**config.mk**
```make
export PLATFORM = ihp-sg13g2
export DESIGN_NAME = axilite_regbank
export DESIGN_NICKNAME = d
export VERILOG_FILES = /design/src/rtl/axilite_pkg.sv /design/src/rtl/axilite_addr_dec.sv /design/src/rtl/axilite_regbank.sv
export SDC_FILE = /design/constraint.sdc
export NUM_CORES = 1
export LEC_CHECK = 0
export BUFFER_PORTS_ARGS = -buffer_cell sg13g2_buf_4
export CORE_MARGIN = 25
export CORE_UTILIZATION = 38
export CTS_CLUSTER_DIAMETER = 50
export DETAILED_ROUTE_END_ITERATION = 10
export SETUP_SLACK_MARGIN = 0.3
export SLEW_MARGIN = 5
export SYNTH_ARGS = -nofsm -noshare
export SYNTH_HDL_FRONTEND = slang
export SYNTH_SLANG_ARGS = --single-unit
export TNS_END_PERCENT = 20
```
**constraint.sdc**
```tcl
create_clock -name aclk -period 3.9 [get_ports aclk]
set_input_delay 0.39 -clock aclk [delete_from_list [all_inputs] [get_ports aclk]]
set_output_delay 0.39 -clock aclk [all_outputs]
set_load 0.03 [all_outputs]
```
**src/rtl/axilite_pkg.sv**
```systemverilog
// Shared types for the AXI-lite register bank: response codes, FSM state enums
// and an index-width helper used by the address decoder and the top.
package axilite_pkg;

    typedef logic [1:0] resp_t;

    localparam resp_t RESP_OKAY   = 2'd0;
    localparam resp_t RESP_EXOKAY = 2'd1;
    localparam resp_t RESP_SLVERR = 2'd2;
    localparam resp_t RESP_DECERR = 2'd3;

    typedef enum logic {W_IDLE, W_RESP} wr_state_t;
    typedef enum logic {R_IDLE, R_DATA} rd_state_t;

    // Width of a register index; a single-register bank still needs one bit.
    function automatic int idx_width(input int n);
        return (n > 1) ? $clog2(n) : 1;
    endfunction

endpackage

```
**src/rtl/axilite_addr_dec.sv**
```systemverilog
// Byte address to word-index decoder; flags indices beyond the register bank.
module axilite_addr_dec
    import axilite_pkg::*;
#(
    parameter int ADDR_WIDTH = 32,
    parameter int DATA_WIDTH = 32,
    parameter int NUM_REGS   = 16,
    localparam int IDX_W     = idx_width(NUM_REGS)
) (
    input  logic [ADDR_WIDTH-1:0] addr_i,
    output logic [IDX_W-1:0]      idx_o,
    output logic                  dec_err_o
);

    localparam int OFF_W  = $clog2(DATA_WIDTH / 8);
    localparam int WORD_W = ADDR_WIDTH - OFF_W;

    logic [WORD_W-1:0] word;
    logic              unused_offset;

    assign word      = addr_i[ADDR_WIDTH-1:OFF_W];
    assign idx_o     = word[IDX_W-1:0];
    // One extra bit so NUM_REGS itself is representable in the comparison.
    assign dec_err_o = {1'b0, word} >= (WORD_W + 1)'(NUM_REGS);

    assign unused_offset = ^addr_i[OFF_W-1:0];

endmodule

```
**src/rtl/axilite_regbank.sv**
```systemverilog
// AXI-lite slave register bank with independent write and read FSMs.
// Define AXILITE_REGBANK_STATUS_EN to make indices >= NUM_RW read-only status words.
module axilite_regbank
    import axilite_pkg::*;
#(
    parameter int ADDR_WIDTH = 32,
    parameter int DATA_WIDTH = 32,
    parameter int NUM_REGS   = 16
`ifdef AXILITE_REGBANK_STATUS_EN
    ,
    parameter int NUM_RW     = NUM_REGS / 2
`endif
) (
    input  logic                           aclk,
    input  logic                           areset,
    input  logic [ADDR_WIDTH-1:0]          awaddr,
    input  logic                           awvalid,
    output logic                           awready,
    input  logic [DATA_WIDTH-1:0]          wdata,
    input  logic [DATA_WIDTH/8-1:0]        wstrb,
    input  logic                           wvalid,
    output logic                           wready,
    output logic [1:0]                     bresp,
    output logic                           bvalid,
    input  logic                           bready,
    input  logic [ADDR_WIDTH-1:0]          araddr,
    input  logic                           arvalid,
    output logic                           arready,
    output logic [DATA_WIDTH-1:0]          rdata,
    output logic [1:0]                     rresp,
    output logic                           rvalid,
    input  logic                           rready,
`ifdef AXILITE_REGBANK_STATUS_EN
    input  logic [(NUM_REGS-NUM_RW)*DATA_WIDTH-1:0] status_in,
`endif
    output logic [NUM_REGS*DATA_WIDTH-1:0] reg_q,
    output logic [NUM_REGS-1:0]            wr_pulse
);

    localparam int STRB_W = DATA_WIDTH / 8;
    localparam int IDX_W  = idx_width(NUM_REGS);

    logic [DATA_WIDTH-1:0] regs_q [NUM_REGS];

    wr_state_t             wr_state_q;
    logic                  aw_held_q, w_held_q, aw_err_q;
    logic [IDX_W-1:0]      aw_idx_q;
    logic [DATA_WIDTH-1:0] wdata_q;
    logic [STRB_W-1:0]     wstrb_q;
    logic                  bvalid_q;
    resp_t                 bresp_q;
    logic [NUM_REGS-1:0]   wr_pulse_q;

    rd_state_t             rd_state_q;
    logic                  rvalid_q;
    resp_t                 rresp_q;
    logic [DATA_WIDTH-1:0] rdata_q;

    logic [IDX_W-1:0]      aw_dec_idx, ar_dec_idx;
    logic                  aw_dec_err, ar_dec_err;
    logic                  aw_hs, w_hs, ar_hs, commit;

    logic [IDX_W-1:0]      wr_idx_d;
    logic                  wr_err_d, wr_ro_d;
    logic [DATA_WIDTH-1:0] wr_data_d, rd_data_d;
    logic [STRB_W-1:0]     wr_strb_d;
    resp_t                 wr_resp_d, rd_resp_d;

    axilite_addr_dec #(
        .ADDR_WIDTH (ADDR_WIDTH),
        .DATA_WIDTH (DATA_WIDTH),
        .NUM_REGS   (NUM_REGS)
    ) u_aw_dec (
        .addr_i    (awaddr),
        .idx_o     (aw_dec_idx),
        .dec_err_o (aw_dec_err)
    );

    axilite_addr_dec #(
        .ADDR_WIDTH (ADDR_WIDTH),
        .DATA_WIDTH (DATA_WIDTH),
        .NUM_REGS   (NUM_REGS)
    ) u_ar_dec (
        .addr_i    (araddr),
        .idx_o     (ar_dec_idx),
        .dec_err_o (ar_dec_err)
    );

    // NOTE: outputs are masked by areset so the bus sees an idle slave during reset.
    assign awready  = !areset && (wr_state_q == W_IDLE) && !aw_held_q;
    assign wready   = !areset && (wr_state_q == W_IDLE) && !w_held_q;
    assign arready  = !areset && (rd_state_q == R_IDLE);
    assign bvalid   = !areset && bvalid_q;
    assign bresp    = areset ? RESP_OKAY : bresp_q;
    assign rvalid   = !areset && rvalid_q;
    assign rresp    = areset ? RESP_OKAY : rresp_q;
    assign rdata    = areset ? '0 : rdata_q;
    assign wr_pulse = areset ? '0 : wr_pulse_q;

    assign aw_hs  = awvalid && awready;
    assign w_hs   = wvalid && wready;
    assign ar_hs  = arvalid && arready;
    assign commit = (aw_held_q || aw_hs) && (w_held_q || w_hs);

    // A channel already held takes priority over the live bus for the commit.
    assign wr_idx_d  = aw_held_q ? aw_idx_q : aw_dec_idx;
    assign wr_err_d  = aw_held_q ? aw_err_q : aw_dec_err;
    assign wr_data_d = w_held_q  ? wdata_q  : wdata;
    assign wr_strb_d = w_held_q  ? wstrb_q  : wstrb;

`ifdef AXILITE_REGBANK_STATUS_EN
    localparam int ST_N = NUM_REGS - NUM_RW;
    localparam int ST_W = idx_width(ST_N);

    logic [DATA_WIDTH-1:0] status_w [ST_N];
    logic [IDX_W-1:0]      st_off;

    for (genvar j = 0; j < ST_N; j++) begin : g_status
        assign status_w[j] = status_in[j*DATA_WIDTH +: DATA_WIDTH];
    end

    assign wr_ro_d = 32'(wr_idx_d) >= NUM_RW;
    assign st_off  = ar_dec_idx - IDX_W'(NUM_RW);
`else
    assign wr_ro_d = 1'b0;
`endif

    always_comb begin
        wr_resp_d = RESP_OKAY;
        if (wr_err_d)     wr_resp_d = RESP_DECERR;
        else if (wr_ro_d) wr_resp_d = RESP_SLVERR;
    end

    always_comb begin
        rd_resp_d = RESP_OKAY;
        rd_data_d = '0;
        if (ar_dec_err) rd_resp_d = RESP_DECERR;
`ifdef AXILITE_REGBANK_STATUS_EN
        else if (32'(ar_dec_idx) >= NUM_RW) rd_data_d = status_w[st_off[ST_W-1:0]];
`endif
        else rd_data_d = regs_q[ar_dec_idx];
    end

    // NOTE: regs_q is a flop array, not a RAM, so it is cleared by reset like any other state.
    always_ff @(posedge aclk) begin
        if (areset) begin
            wr_state_q <= W_IDLE;
            aw_held_q  <= 1'b0;
            w_held_q   <= 1'b0;
            aw_err_q   <= 1'b0;
            aw_idx_q   <= '0;
            wdata_q    <= '0;
            wstrb_q    <= '0;
            bvalid_q   <= 1'b0;
            bresp_q    <= RESP_OKAY;
            wr_pulse_q <= '0;
            for (int i = 0; i < NUM_REGS; i++) regs_q[i] <= '0;
        end else begin
            wr_pulse_q <= '0;
            case (wr_state_q)
                W_IDLE: begin
                    if (commit) begin
                        aw_held_q  <= 1'b0;
                        w_held_q   <= 1'b0;
                        bvalid_q   <= 1'b1;
                        bresp_q    <= wr_resp_d;
                        wr_state_q <= W_RESP;
                        if (wr_resp_d == RESP_OKAY) begin
                            wr_pulse_q[wr_idx_d] <= 1'b1;
                            for (int k = 0; k < STRB_W; k++) begin
                                if (wr_strb_d[k]) regs_q[wr_idx_d][k*8 +: 8] <= wr_data_d[k*8 +: 8];
                            end
                        end
                    end else begin
                        if (aw_hs) begin
                            aw_held_q <= 1'b1;
                            aw_idx_q  <= aw_dec_idx;
                            aw_err_q  <= aw_dec_err;
                        end
                        if (w_hs) begin
                            w_held_q <= 1'b1;
                            wdata_q  <= wdata;
                            wstrb_q  <= wstrb;
                        end
                    end
                end
                W_RESP: begin
                    if (bready) begin
                        bvalid_q   <= 1'b0;
                        bresp_q    <= RESP_OKAY;
                        wr_state_q <= W_IDLE;
                    end
                end
                default: wr_state_q <= W_IDLE;
            endcase
        end
    end

    // Reads sample regs_q before this edge's write lands, giving pre-write data.
    always_ff @(posedge aclk) begin
        if (areset) begin
            rd_state_q <= R_IDLE;
            rvalid_q   <= 1'b0;
            rresp_q    <= RESP_OKAY;
            rdata_q    <= '0;
        end else begin
            case (rd_state_q)
                R_IDLE: begin
                    if (ar_hs) begin
                        rvalid_q   <= 1'b1;
                        rresp_q    <= rd_resp_d;
                        rdata_q    <= rd_data_d;
                        rd_state_q <= R_DATA;
                    end
                end
                R_DATA: begin
                    if (rready) begin
                        rvalid_q   <= 1'b0;
                        rresp_q    <= RESP_OKAY;
                        rdata_q    <= '0;
                        rd_state_q <= R_IDLE;
                    end
                end
                default: rd_state_q <= R_IDLE;
            endcase
        end
    end

    for (genvar i = 0; i < NUM_REGS; i++) begin : g_flat
        assign reg_q[i*DATA_WIDTH +: DATA_WIDTH] = regs_q[i];
    end

endmodule
```
**After elaboration in Yosys (flattened, before gate mapping)**

Memory sizes are Yosys's and may differ from the RTL's.
Index checks and enable logic that the tools add are counted.

- Register bits after elaboration: 99
- Logic and storage cells: 121
- Output and inout port bits: 569
- Memories kept: 1
- RAM bits: 512

Memories:

| memory | words | width | rd ports | clocked after Yosys merged registers in | write ports | line | RTL |
|---|---|---|---|---|---|---|---|
| regs_q | 16 | 32 | 17 | 0 | 16 | axilite_regbank.sv:43 | `logic [DATA_WIDTH-1:0] regs_q [NUM_REGS];` |

- Reductions and logical operators: 27
- Eq/ne operators: 4
- $lt $le $gt $ge: 4
- Mux-type cells: 67
- Bitwise logic cells: 4

Operators with widths:

| kind | number |
|---|---|
| two-way mux 32 bit | 6 |
| one-hot mux 32 bit (2 select lines) | 1 |
| >= comparator 30 x 5 -> 1 bit (second input constant) | 2 |
| two-way mux 1 bit | 40 |
| OR reduction 32 bit | 1 |
| two-way mux 16 bit | 1 |
| two-way mux 2 bit | 8 |
| two-way mux 4 bit | 4 |
| logical AND 1 bit | 11 |
| != test 2 bit (second input constant) | 4 |
| one-hot mux 1 bit (2 select lines) | 4 |
| one-hot mux 2 bit (2 select lines) | 2 |
| AND reduction 2 bit | 4 |
| AND reduction 3 bit | 2 |
| less-than comparator 4 x 5 -> 1 bit (second input constant) | 1 |
| demux 1 bit (select 4 bit) | 1 |
| >= comparator 4 x 1 -> 1 bit (second input constant) | 1 |
| inverter 1 bit | 4 |
| nonzero test 2 bit | 2 |
| OR reduction 4 bit | 1 |
| logical NOT 1 bit | 3 |
| logical NOT 2 bit | 1 |
| logical OR 1 bit | 2 |

**Logic depth before layout (Yosys ltp)**

- Depth in word-level cells: 12
- Mapped depth: 10
- Depth with buffers taken out: 5

**Cells and area by module**

A second synthesis with hierarchy kept.

- Cell total of the unflattened synthesis: 2,632
- Area, all modules: 58,202.7 um^2

Modules (own cells, without submodules):

| module | times used | area each (um^2) | cells an instance | sequential area each (um^2) |
|---|---|---|---|---|
| axilite_regbank | 1 | 57,883.3 | 2,606 | 29,834.2 |
| axilite_addr_dec | 2 | 159.7 | 13 | 0.0 |

**Worst setup path before layout**

Ideal clock, no wire load.

- Path type: input to output
- From: input port areset
- To: output port rresp[1]
- Setup slack: 2.148 ns
- Arrival: 1.362 ns
- Cell stages on the path: 7
- Path through: buf_4 -> buf_2 -> buf_2 -> buf_2 -> buf_1 -> nor2b_1 -> buf_1

- Cells in the longest elaborated chain, start to end: 1

RTL lines:

| element | line | RTL |
|---|---|---|
| from (decl) | axilite_regbank.sv:15 | `input logic areset,` |
| two-way mux 2 bit | axilite_regbank.sv:96 | `assign rresp = areset ? RESP_OKAY : rresp_q;` |
| to (decl) | axilite_regbank.sv:30 | `output logic [1:0] rresp,` |

No other way between the ends.

==> summary.txt <==
Outcome
  • Status: finished with violations
  • Failing checks: max-fanout violations

Layout
  • Fill cells: 8397
  • Commonest non-fill, non-tap cells in the layout: 673 x buf_4, 609 x dfrbpq_1, 609 x tiehi
  • Area Growth Syn to Fin: 33.2%
  • Commonest non-fill, non-tap cell in the layout: buf_4
  • Final nets: 4156
  • Area taken by flip-flops and latches: 29800 sq um
  • Share of cells above drive strength 1: 22.8%
  • Antenna cell count: 0
  • Area occupied by multi-input gates: 24600 sq um

Floorplanning
  • I/O pins: 676
  • Chip width: 442 um
  • Tap cells: 0
  • Initial Utilization: 38.3%
  • Die area: 196000 sq um
  • Die height: 442 um
  • Rows: 103
  • Core ar.: 152000 sq um

Timing
  • Clk_skew: 0.0213 ns
  • Fmax: 395 MHz
  • Worst slew pin tran: 0.997 ns
  • Final WS setup: 1.37 ns
  • Min Tclk post-route: 2.53 ns
  • Max-fanout violation count: 1
  • Setup TNS: 0 ns
  • Final worst-path cycle share: 64.9%
  • Final Hold Fails: 0
  • Setup Viol. Count Final: 0
  • RSZ-0062 raised after global routing: false
  • Final Slew Violations: 0
  • Rel. slew slack: 60.3%

Min path
  • HP Class: in -> reg
  • Hold Crit Start: areset
  • Hold Path End: rd_state_q$_SDFF_PP0_
  • Min-Delay Path Depth: 2

Clock tree
  • Number of setup buffers added after CTS: 0
  • Worst-path clk slew: 0.02 ns
  • Worst-skew pair later-pin latency: 0.36 ns
  • Clk buf depth: 3
  • TritonCTS Sinks: 609
  • CTS Buf Count: 123
  • Cts repair resizes: 0
  • Clk root buf: buf_16
  • H-Tree Depth: 4
  • CTS tree: built
  • CTS hold repair buffers: 0

Route
  • Total number of vias: 23.5k
  • Post-route DRC: 0
  • Pre-antenna DRT Iters: 4
  • Starting DRC count in detailed routing: 1253
  • Vias per cell: 5.69
  • Routed wire length: 171000 um
  • Post-route ant nets: 0
  • Wire per inst: 41.5 um

Logic synthesis
  • Leading post-synthesis cells by cell area: dfrbpq_1 51%, mux2_1 17%, nor2b_1 8.4%
  • Most common flop cell mapped by yosys: dfrbpq_1
  • Yosys reg bits: 609
  • Cells after synthesis: 2675
  • Syn_area_per_cell: 21.9 sq um
  • Synthesized cell area: 58500 sq um
  • Netlist cell types: 38
  • Synth warn: 1
  • Share of the synthesized area in the top cell type: 51.0%
  • Leading area contributor after synthesis: dfrbpq_1
  • Seq/Total Area, Yosys: 51.0%

Setup path
  • R2R Path End: regs_q[7][3]$_SDFFCE_PN0P_
  • Cell mode on critical path: buf_1
  • Worst endpoint required time: 4.14 ns
  • Critical path class: reg -> reg
  • Reg2Reg Depth: 7
  • CP Data Arrival Time: 2.77 ns
  • R2R setup slack: 1.37 ns
  • Max incr delay on CP: 0.59 ns
  • Reg-to-reg startpoint: aw_held_q$_SDFFE_PP0P_
  • Setup crit end kind: flop
  • CP startpoint kind: flop
  • Slowest CP cell: nor3_2
  • Worst-path maximum fanout: 8
  • CP Cell Sequence: buf_1 -> or2_1 -> o21ai_1 -> nand2_1 -> buf_1 -> nor3_2 -> mux2_1

Placement
  • Final Wtd Congestion: 0.613
  • Dpl ws: 1.16 ns
  • Post-detail-place hpwl: 138000 um
  • IO buf count: 671

Global route
  • Vias in the first global route: 24.3k
  • Global route overflow: 0
  • Initial antenna violation count: 0
  • Largest net degree at the start of global routing: 17
  • First-pass GRT wire length: 234000 um
  • Overall routing resource usage: 11.1%

Power and ir drop
  • Static leakage: 5240 nW
  • PwrDens: 220 nW/um^2
  • Max VDD drop: 0.00372 V

Job
  • Max Cap Viol: 0
==> synth_stat cells, drive strengths merged, types with 13 or more instances <==
| cell type | instances |
|---|---|
| nor4 | 14 |
| a21oi | 47 |
| inv | 41 |
| nand4 | 13 |
| mux2 | 552 |
| buf | 308 |
| nor3 | 49 |
| mux4 | 128 |
| nor2 | 25 |
| nand2 | 194 |
| dfrbpq | 609 |
| nor2b | 544 |
| o21ai | 38 |
| a22oi | 67 |
==> power breakdown <==
group          switching [W]  internal (W)  total [W]
sequential         0.0000134       0.00850    0.00852
combinational       0.000470      0.000304   0.000775
clock                0.00239       0.00549    0.00788
total                0.00287        0.0143     0.0172
==> kinds of logic after synthesis <==
group,after synthesis,share of synthesized area [%]
AOI/OAI and AO/OA,157,2.70
buffers and inverters,349,6.83
other,1,0.0124
and+or+nand+nor,879,14.0
DFF,609,51.0
muxes,680,25.5
==> per-layer routing <==
metal   up-vias  GRT usage (%)  wire (um)
Metal5        -              0         76
Metal4        5          0.166       3310
Metal3      359           18.5      78900
Metal2    11076           26.4      89000
Metal1    12055              -          -
==> flip-flops by register name, indices dropped and copies added, names as in the netlist <==
signal,flops
regs_q,512
rvalid_q,1
wr_pulse_q,16
bresp_q,1
rresp_q,1
wr_state_q,1
aw_err_q,1
wstrb_q,4
wdata_q,32
aw_held_q,1
rd_state_q,1
rdata_q,32
w_held_q,1
aw_idx_q,4
bvalid_q,1
==> layout make-up <==
type	count	area share, %
Clock buffer	155	8.52
Clock inverter	51	0.475
Inverter	41	0.286
Multi-Input combinational cell	1716	31.6
Sequential cell	609	38.3
Tie cell	609	5.67
Timing Repair Buffer	949	15.1
==> through the flow <==
stage	instance area (sq um)	power (W)	utilization, %	hold WS [ns]	instances
2_1_floorplan	62900	0.00914	-	0.276	3283
3_3_place_gp	70900	0.00935	46.5	0.286	3924
3_5_place_dp	70900	0.00936	46.5	0.289	3924
4_1_cts	77900	0.0172	51.1	0.114	4130
5_1_grt	77900	0.0175	51.1	0.102	4130
6_report	77900	0.0172	51.1	0.196	4130
==> worst max-delay path, delay by kind of cell, from the launching register on <==
kind	cells	cell delay (ns)
AO/OA/AOI/OAI	1	0.43
flip-flops	1	0.23
buffers and inverters	2	0.40
AND/OR/NAND/NOR	3	1.07
multiplexers	1	0.28
==> worst max-delay path by stage <==
stage,from,to
final,aw_held_q$_SDFFE_PP0P_,regs_q[7][3]$_SDFFCE_PN0P_
after detailed placement,areset,regs_q[12][26]$_SDFFCE_PN0P_
after floorplan,areset,rresp[1]
after CTS,aw_held_q$_SDFFE_PP0P_,regs_q[7][6]$_SDFFCE_PN0P_
after global routing,aw_held_q$_SDFFE_PP0P_,regs_q[7][5]$_SDFFCE_PN0P_
after global placement,areset,regs_q[15][26]$_SDFFCE_PN0P_
No activity file was read; power rests on OpenSTA's default activity.
